===== src/rtl/tub_scan_controller_if.sv =====
// Display-side bundle of the scan controller: display word, load strobe, masks
// and the per-digit outputs feeding the hex-to-segment decoder.
interface tub_scan_controller_if;
  logic [31:0] value;
  logic        load;
  logic [7:0]  blank_mask;
  logic [7:0]  blink_mask;
  logic        lz_blank;
  logic [3:0]  digit_data;
  logic [7:0]  digit_sel;
  logic        frame_start;

  modport master (
    output value, load, blank_mask, blink_mask, lz_blank,
    input  digit_data, digit_sel, frame_start
  );

  modport slave (
    input  value, load, blank_mask, blink_mask, lz_blank,
    output digit_data, digit_sel, frame_start
  );
endinterface


===== src/rtl/tub_scan_controller.sv =====
// Eight-digit seven-segment scan controller with tear-free double buffering,
// leading-zero blanking, per-digit masking and per-digit blinking.
module tub_scan_controller #(
  parameter int SCAN_DIV     = 100000,
  parameter int BLINK_FRAMES = 32
) (
  input  logic                  clk,
  input  logic                  rst,
  tub_scan_controller_if.slave  bus
);

  localparam int DIV_W   = (SCAN_DIV > 1) ? $clog2(SCAN_DIV) : 1;
  localparam int BLINK_W = (BLINK_FRAMES > 1) ? $clog2(BLINK_FRAMES) : 1;

  logic [DIV_W-1:0]   div_cnt;
  logic [2:0]         idx;
  logic [31:0]        pending;
  logic               pend_v;
  logic [31:0]        shadow;
  logic [BLINK_W-1:0] blink_cnt;
  logic               blink_ph;
  logic               frame_start;

  logic               tick;
  logic               wrap;
  logic [7:0]         lz_dark;
  logic               upper_zero;
  logic               dark;

  assign tick = (div_cnt == DIV_W'(SCAN_DIV - 1));
  assign wrap = tick && (idx == 3'd7);

  // The shadow copy only changes at a frame wrap, so a frame never mixes two words.
  always_ff @(posedge clk) begin
    if (rst) begin
      div_cnt     <= '0;
      idx         <= 3'd0;
      pending     <= 32'h0;
      pend_v      <= 1'b0;
      shadow      <= 32'h0;
      blink_cnt   <= '0;
      blink_ph    <= 1'b0;
      frame_start <= 1'b0;
    end else begin
      div_cnt     <= tick ? '0 : div_cnt + DIV_W'(1);
      frame_start <= wrap;
      if (tick) begin
        idx <= idx + 3'd1;
      end
      if (wrap && pend_v) begin
        shadow <= pending;
      end
      if (bus.load) begin
        pending <= bus.value;
        pend_v  <= 1'b1;
      end else if (wrap) begin
        pend_v  <= 1'b0;
      end
      if (wrap) begin
        if (blink_cnt == BLINK_W'(BLINK_FRAMES - 1)) begin
          blink_cnt <= '0;
          blink_ph  <= ~blink_ph;
        end else begin
          blink_cnt <= blink_cnt + BLINK_W'(1);
        end
      end
    end
  end

  // Walk from the top digit down; a digit is lz-dark while everything from it up is zero.
  always_comb begin
    lz_dark    = 8'h00;
    upper_zero = 1'b1;
    for (int i = 7; i >= 1; i--) begin
      upper_zero = upper_zero & (shadow[4*i +: 4] == 4'h0);
      lz_dark[i] = bus.lz_blank & upper_zero;
    end
  end

  always_comb begin
    dark = bus.blank_mask[idx] | (bus.blink_mask[idx] & blink_ph) | lz_dark[idx];
  end

  assign bus.digit_data  = shadow[{idx, 2'b00} +: 4];
  assign bus.digit_sel   = dark ? 8'h00 : (8'h01 << idx);
  assign bus.frame_start = frame_start;

endmodule


===== src/flat_wrapper.sv =====
// flat-port wrapper written by rule: the top's interface ports become plain ports
module tub_scan_controller_flat 
#(
  parameter int SCAN_DIV     = 100000,
  parameter int BLINK_FRAMES = 32
)
  (clk, rst, bus_value, bus_load, bus_blank_mask, bus_blink_mask, bus_lz_blank, bus_digit_data, bus_digit_sel, bus_frame_start);
  tub_scan_controller_if bus_i ();
  input  logic clk;
  input  logic rst;
  input wire logic [$bits(bus_i.value)-1:0] bus_value;
  input wire logic [$bits(bus_i.load)-1:0] bus_load;
  input wire logic [$bits(bus_i.blank_mask)-1:0] bus_blank_mask;
  input wire logic [$bits(bus_i.blink_mask)-1:0] bus_blink_mask;
  input wire logic [$bits(bus_i.lz_blank)-1:0] bus_lz_blank;
  output wire logic [$bits(bus_i.digit_data)-1:0] bus_digit_data;
  output wire logic [$bits(bus_i.digit_sel)-1:0] bus_digit_sel;
  output wire logic [$bits(bus_i.frame_start)-1:0] bus_frame_start;
  assign bus_i.value = bus_value;
  assign bus_i.load = bus_load;
  assign bus_i.blank_mask = bus_blank_mask;
  assign bus_i.blink_mask = bus_blink_mask;
  assign bus_i.lz_blank = bus_lz_blank;
  assign bus_digit_data = bus_i.digit_data;
  assign bus_digit_sel = bus_i.digit_sel;
  assign bus_frame_start = bus_i.frame_start;
  tub_scan_controller #(.SCAN_DIV(SCAN_DIV), .BLINK_FRAMES(BLINK_FRAMES)) u_core (.clk(clk), .rst(rst), .bus(bus_i));
endmodule

===== config.mk =====
export PLATFORM = ihp-sg13g2
export DESIGN_NAME = tub_scan_controller_flat
export DESIGN_NICKNAME = d
export VERILOG_FILES = /design/src/rtl/tub_scan_controller_if.sv /design/src/rtl/tub_scan_controller.sv /design/src/flat_wrapper.sv
export SDC_FILE = /design/constraint.sdc
export NUM_CORES = 1
export LEC_CHECK = 0
export BUFFER_PORTS_ARGS = -buffer_cell sg13g2_buf_2
export CORE_MARGIN = 22
export CORE_UTILIZATION = 58
export CTS_CLUSTER_SIZE = 4
export DETAILED_ROUTE_END_ITERATION = 7
export GPL_TIMING_DRIVEN = 0
export PLACE_DENSITY = 0.86
export SLEW_MARGIN = 20
export SYNTH_ARGS = -nofsm -noshare
export SYNTH_HDL_FRONTEND = slang
export SYNTH_SLANG_ARGS = --single-unit

===== constraint.sdc =====
create_clock -name clk -period 2.2 [get_ports clk]
set_clock_uncertainty 0.2 [all_clocks]
set_input_delay 0 -clock clk [delete_from_list [all_inputs] [get_ports clk]]
set_output_delay 0 -clock clk [all_outputs]
set_load 0.01 [all_outputs]

==> summary.txt, run 1 <==
Drt
  – DR pass1 iterations: 4
  – Via count of the routed design: 4390
  – Antenna Violating Nets Remaining: 0
  – First DRT Iteration DRCs: around 340
  – DR WL/cell: 25.40 um
  – DRC Markers: 0
  – Via-to-Cell Ratio: 5.830
  – Final WL: 19130 um

Final layout
  – Share of layout cells above drive strength 1: 0.1155
  – Synth-to-Final Area Change: 35.15%
  – Finished Cell Area: about 11000 um2
  – Layout fillers: about 490
  – Final nets: 803
  – Final core occ: 0.8030
  – Diode count: 0

Job
  – Max cap viols: 0

Global route
  – Metal4 Use GR: 0.008458
  – Layer with the highest usage: Metal2
  – Number of global-route vias before repair: ~4300
  – Initial antenna violation count: 0
  – All-layer global routing usage: 0.09806
  – Total global routing overflow: 0
  – GRT Metal2 Usage: 0.2838
  – Largest net degree at the start of global routing: 17
  – First-pass GRT wire length: ~29000 um
  – Metal3 usage: 0.1215

Yosys
  – Fraction of the yosys area taken by sequential cells: 0.5416
  – Number of synthesized register bits: around 90
  – Area contributors post-synth: dfrbpq_1 (54%), nand2_1 (9.2%), a21oi_1 (8.2%)
  – Synth cell count leaders: nand2_1 (105), dfrbpq_1 (92), a21oi_1 (75)
  – Post-synth cell types: 30
  – Top cell type's share of synthesized area: 0.5416
  – Mapped Area: 8321 um2
  – Yosys warns: 1
  – Top-count cell post-synth: nand2_1
  – Mean Syn Cell Area: around 17 um2
  – Post-synth top area cell: dfrbpq_1
  – Top FF cell, synth: dfrbpq_1
  – Synth Instances: around 490

Timing
  – Setup_tns: 0 ns
  – Fin crit share: 0.9441
  – Final Slew Violations: 0
  – Final hold vios: 0
  – Worst slew pin tran: 0.4050 ns
  – Tmin final: just over 2 ns
  – Fmax: a little under 500 MHz
  – Max-fanout violation count: 1
  – Worst slew margin: 0.8385
  – RSZ-0062 raised after global routing: no
  – Finish-stage setup viols: 0

Die
  – Row count: 31
  – Core Area: 14010 um2
  – Tap cells: 0
  – Initial Util: 0.5941
  – Ports: 65
  – Die height: between 150 and 200 um
  – Die span in x: ~160 um
  – Die area: between 20000 and 30000 um2

Setup path
  – Critical Path Sink Type: flop
  – CP Class: flop to flop
  – Top fanout value on the critical path: 8
  – Startpoint types: flop
  – Required @ worst endpoint: 2.21 ns
  – Critical path data arrival time: 2.08 ns

Pwr
  – Cell Pwr Density: 310.3 nW/um2
  – Leak: around 260 nW
  – Peak VDD IR: roughly 0.0069 V

Clock tree
  – TritonCTS clock tree: done
  – Worst-Skew Late Latency: 0.34 ns
  – Post_cts resized: 0
  – CTS Sinks: between 90 and 100
  – Worst-path clk slew: ~0.04 ns
  – Clock Tree Buf Depth: 2
  – H-tree Lvls: 4
  – Clock buffer count from CTS: 17
  – Clock Root Buffer: buf_4

Place
  – Number of port buffers: a little over 60
  – Final HPWL DP: 12940 um
  – RD Place Congestion: between 0.5 and 0.6
  – DP Area: between 9000 and 10000 um2

Outcome
  – Failing checks: fanout limit
  – Outcome: complete, but fails checks

Hold path
  – HP Class: primary input to flop
## worst paths after layout
path | start | to | slack [ns] | cells after the start
worst max-delay path | u_core.idx[0] | u_core.shadow[2] | 0.12 | 10
worst max register to register | u_core.idx[0] | u_core.shadow[2] | 0.12 | 10
worst min-delay path | bus_load | u_core.pending[31] | 0.02 | 4
worst min register to register | u_core.blink_cnt[4] | u_core.blink_cnt[4] | 0.10 | 2
## flip-flops by register name, indices dropped and copies added (netlist names)
register / cells
u_core.idx: 3
u_core.blink_cnt: 5
u_core.div_cnt: 17
u_core.pend_v: 1
u_core.pending: 32
u_core.shadow: 32
u_core.blink_ph: 1
u_core.bus.frame_start: 1
## kinds of logic (layout without fill, tap and decap cells)
kind of cell,after synthesis,count (layout),synth area share
flip-flops,92,92,0.5416
XOR/XNOR,20,20,0.03489
AO/OA/AOI/OAI,88,88,0.09812
AND/OR/NAND/NOR,225,225,0.2294
buffers and inverters,47,224,0.04972
other,1,92,0.0008722
multiplexers,12,12,0.04536
## power by group
group / internal (W) / switching (W) / total (W)
Combinational: 0.000116 / 0.0000907 / 0.000207
Sequential: 0.00230 / 0.0000153 / 0.00232
Clock: 0.000554 / 0.000412 / 0.000966
Total: 0.00297 / 0.000518 / 0.00349
## stage by stage
| stage | hold WS [ns] | power [W] | cells | worst slack [ns] |
|---|---|---|---|---|
| floorplan | -0.1580 | 0.002403 | 576 | 0.6661 |
| global placement | -0.02990 | 0.002448 | 638 | 0.3864 |
| detailed placement | -0.02201 | 0.002462 | 666 | 0.008109 |
| CTS | 0.00004502 | 0.003486 | 751 | 0.1462 |
| global route | 0.01380 | 0.003581 | 753 | 0.01697 |
| finish | 0.01696 | 0.003490 | 753 | 0.1230 |
## routing by layer
layer / wire length, um / vias to the layer above
Metal1: - / 2162
Metal2: 10960 / 2005
Metal3: 6738 / 221
Metal4: 1421 / 2
Metal5: 5 / -
## critical path, stage by stage (launching register included)
cell and delay, ns:
dfrbpq_1 0.19, buf_8 0.07, buf_1 0.19, and2_1 0.20, nand4_1 0.27, nor4_2 0.23, buf_8 0.13, buf_8 0.07
buf_1 0.17, nand2_1 0.11, a21oi_1 0.10
## cell type report
cell class / count / area (um2) / area share
plain buffers: 38 / 364.7 / 0.03243
repair buffers: 156 / 1851 / 0.1646
tie cells: 92 / 667.7 / 0.05937
clock buffers: 17 / 391.9 / 0.03485
inverters: 9 / 48.99 / 0.004356
flip-flops and latches: 92 / 4507 / 0.4008
multi-input cells: 345 / 3393 / 0.3017
clock inverters: 4 / 21.77 / 0.001936
## repair_timing
action,CTS,global route
hold buffers,63,2
endpoints found under the hold margin,52,2
setup endpoints to repair,14,0
setup buffers,1,0
## cell usage in the layout, fill, tap and decap left out, drive strengths merged
cell,netlist,final
a21o,2,2
a21oi,75,75
a221oi,2,2
and2,6,6
and3,3,3
and4,4,4
buf,38,146
dfrbpq,92,92
dlygate4sd3,0,65
inv,9,13
mux2,4,4
mux4,8,8
nand2,105,105
nand2b,33,33
nand3,7,7
nand3b,1,1
nand4,8,8
nor2,29,29
nor2b,6,6
nor3,1,1
nor4,12,12
o21ai,9,9
or2,4,4
or3,3,3
or4,3,3
tiehi,1,92
xnor2,10,10
xor2,10,10
(Power assumes the default switching activity.)
==> inputs of run 2 (changes only) <==
Settings changed: ABC_AREA set to 1, CORE_UTILIZATION 58 to 57, PLACE_DENSITY 0.86 to 0.85.
==> run 2 against run 1 <==
  * The flow still finishes with violations (fanout limit)
  * Wire length grew 11%
  * Core utilization grew 0.090 points
  * Sequential cell count is the same
  * Critical path depth grew 2
  * Largest cell class unchanged
  * Sequential share of layout area grew 0.12 points
  * Largest power group unchanged
  * Final area shrank 0.29%
  * Maximum frequency grew 0.67%
  * Die area shrank 0.54%
  * Clock power grew 2.7%
==> summary.txt, run 2 <==
Final layout
  – Largest regs: u_core.pending: 32 flops, u_core.shadow: 32 flops, u_core.div_cnt: 17 flops
  – Layout fillers: 513
  – Share of layout cells above drive strength 1: 0.1252
  – Diode count: 0
  – Commonest non-fill, non-tap cell in the layout: inv_1
  – Final nets: around 860
  – Most frequent cells in the layout: inv_1 (102), dfrbpq_1 (92), tiehi (92)
  – Synth-to-Final Area Change: 38.13%

Global route
  – Largest net degree at the start of global routing: 17
  – First-pass GRT wire length: roughly 32000 um
  – Initial antenna violation count: 0
  – Total global routing overflow: 0
  – All-layer global routing usage: 0.1100
  – Number of global-route vias before repair: between 4000 and 5000

Drt
  – DR pass1 iterations: 4
  – DR WL/cell: approximately 26 um
  – First DRT Iteration DRCs: 350
  – Antenna Violating Nets Remaining: 0
  – Final WL: ~21000 um
  – Via count of the routed design: ~4800
  – Via-to-Cell Ratio: 5.988
  – DRC Markers: 0

Timing
  – RSZ-0062 raised after global routing: no
  – Setup_tns: 0 ns
  – Fmax: between 400 and 500 MHz
  – Worst hold slack: ~0.014 ns
  – Fin crit share: 0.9378
  – Max-fanout violation count: 1
  – Final Slew Violations: 0
  – Worst slew margin: 0.9004
  – Finish-stage setup viols: 0
  – Final hold vios: 0
  – Worst slew pin tran: 0.2497 ns
  – Tmin final: ~2.1 ns

Setup path
  – Worst reg2reg setup slack: about 0.14 ns
  – Worst Setup EP: u_core.shadow[12]
  – CP Class: flop to flop
  – Reg-to-Reg Start: u_core.div_cnt[8]
  – Critical Path Sink Type: flop
  – Required @ worst endpoint: about 2.2 ns
  – Crit. Startpoint: u_core.div_cnt[8]
  – Top fanout value on the critical path: 8
  – Worst reg-to-reg path cell count: 12
  – Slowest cell on crit path: dfrbpq_1
  – CP peak stage delay: roughly 0.20 ns
  – RR Endpoint: u_core.shadow[12]
  – Startpoint types: flop
  – Crit path cell chain: inv_1, nand4_1, nor3_1, nand4_1, nor3_2, nand2_1, buf_2, buf_1, buf_1, buf_1, o21ai_1, a21oi_1
  – Critical path's most frequent cell: buf_1
  – Critical path data arrival time: 2.07 ns

Outcome
  – Outcome: complete, but fails checks
  – Failing checks: fanout limit

Die
  – Die height: 163.3 um
  – Initial Util: 0.5819
  – Tap cells: 0
  – Die span in x: between 150 and 200 um
  – Row count: 31
  – Core Area: about 14000 um2
  – Die area: 26680 um2
  – Ports: 65

Clock tree
  – Post-CTS setup buffers: 0
  – Worst-Skew Late Latency: around 0.34 ns
  – Clock buffer count from CTS: 17
  – H-tree Lvls: 4
  – Clock Root Buffer: buf_4
  – CTS Sinks: 92
  – Clock Tree Buf Depth: 2
  – TritonCTS clock tree: done
  – Worst-path clk slew: 0.04 ns

Pwr
  – Register share of total power: 0.653
  – Switching share of total power: 0.1601
  – Cell Pwr Density: approximately 320 nW/um2
  – Sw Pwr: approximately 0.00057 W
  – Clk pwr share: 0.279
  – Cell-internal power: ~0.0030 W
  – Leak: 260.7 nW
  – Peak VDD IR: between 0.005 and 0.006 V
  – Combinational Power Share: 0.068

Yosys
  – Synth Instances: 528
  – Post-synth top area cell: dfrbpq_1
  – Top FF cell, synth: dfrbpq_1
  – Mapped Area: a little over 8000 um2
  – Fraction of the yosys area taken by sequential cells: 0.5552
  – Area contributors post-synth: dfrbpq_1 (56%), o21ai_1 (8.4%), a21oi_1 (7.6%)
  – Mean Syn Cell Area: approximately 15 um2
  – Synth cell count leaders: inv_1 (98), dfrbpq_1 (92), o21ai_1 (75)
  – Number of synthesized register bits: 92
  – Top-count cell post-synth: inv_1
  – Post-synth cell types: 29
  – Yosys warns: 1
  – Top cell type's share of synthesized area: 0.5552

Hold path
  – HP Class: primary input to flop

Place
  – Number of port buffers: 63
  – Final HPWL DP: roughly 14000 um
  – RD Place Congestion: roughly 0.55

Job
  – Max cap viols: 0
==> run 2: changes by cell type in the layout (fill, tap and decap cells not counted), sizes merged, moves of 8 or more <==
cell / change
mux4: -8
xnor2: -10
nand2b: -32
o21ai: +66
nor3: +35
nand2: -81
inv: +92
xor2: -10
a22oi: +13
nor2: +14
dlygate4sd3: +9
==> run 2: per-layer routing <==
metal | part of all wire | global-route usage | wire, um
Metal2 | 0.51 | 0.2966 | 10900
Metal3 | 0.37 | 0.1443 | 7869
Metal4 | 0.11 | 0.02054 | 2353
Metal5 | 0.0033 | 0 | 71
==> run 2: power by group through the flow <==
stage	registers [W]	logic (W)	clock network, W
finish	0.00233	0.000242	0.000992
global route	0.00233	0.000262	0.00106
CTS	0.00233	0.000219	0.000978
detailed placement	0.00235	0.000135	0
global placement	0.00235	0.000120	0
floorplan	0.00234	0.0000754	0
==> run 2: what timing repair did <==
item,CTS,global route
gates resized for setup,0,7
endpoints found under the setup margin,0,25
hold buffers,73,1
hold endpoints to repair,49,1
==> run 2: logic make-up (layout without fill, tap and decap cells) <==
family / Yosys count / in the layout / share of synthesized area
AOI/OAI and AO/OA: 166 / 166 / 0.1949
and+or+nand+nor: 139 / 139 / 0.1509
buffers and inverters: 130 / 318 / 0.09813
DFF: 92 / 92 / 0.5552
other: 1 / 92 / 0.0008941
==> run 2: worst min path at each step <==
| stage | from | end | slack [ns] | cells past startpoint |
|---|---|---|---|---|
| 5_1_grt | bus_value[30] | u_core.pending[30] | 0.004 | 4 |
| 6_report | bus_value[30] | u_core.pending[30] | 0.01 | 4 |
| 3_3_place_gp | bus_value[0] | u_core.pending[0] | -0.03 | 3 |
| 3_5_place_dp | bus_value[15] | u_core.pending[15] | -0.03 | 3 |
| 2_1_floorplan | bus_value[0] | u_core.pending[0] | -0.10 | 2 |
| 4_1_cts | bus_value[30] | u_core.pending[30] | 0.0002 | 4 |
==> run 2: worst max-delay path: cells and delay by family, from the launching register on <==
kind                   cells  cell delay (ns)
and+or+nand+nor            5             0.67
buffers and inverters      5             0.64
AOI/OAI and AO/OA          2             0.23
DFF                        1             0.20
==> run 2: area by class of cell <==
type | count | area, um2 | share of cell area
timing repair buffer | 167 | 2010 | 0.1793
clock buffer | 17 | 391.9 | 0.03495
inverter | 101 | 566.1 | 0.05049
tie | 92 | 667.7 | 0.05955
clock inverter | 4 | 21.77 | 0.001942
sequential | 92 | 4507 | 0.4019
buffer | 29 | 230.4 | 0.02055
multi-input combinational | 305 | 2818 | 0.2513
==> run 2: through the flow <==
| step | total power (W) | std cells | area (um2) | utilization | setup WS [ns] |
|---|---|---|---|---|---|
| after detailed placement | 0.002484 | 712 | 9567 | 0.6859 | 0.1965 |
| after floorplan | 0.002418 | 619 | 8778 | - | 0.6484 |
| after global routing | 0.003655 | 807 | 11210 | 0.8039 | 0.003678 |
| final | 0.003561 | 807 | 11210 | 0.8039 | 0.1369 |
| after global placement | 0.002466 | 682 | 9350 | 0.6703 | 0.3993 |
| after CTS | 0.003522 | 806 | 11170 | 0.8010 | 0.02510 |
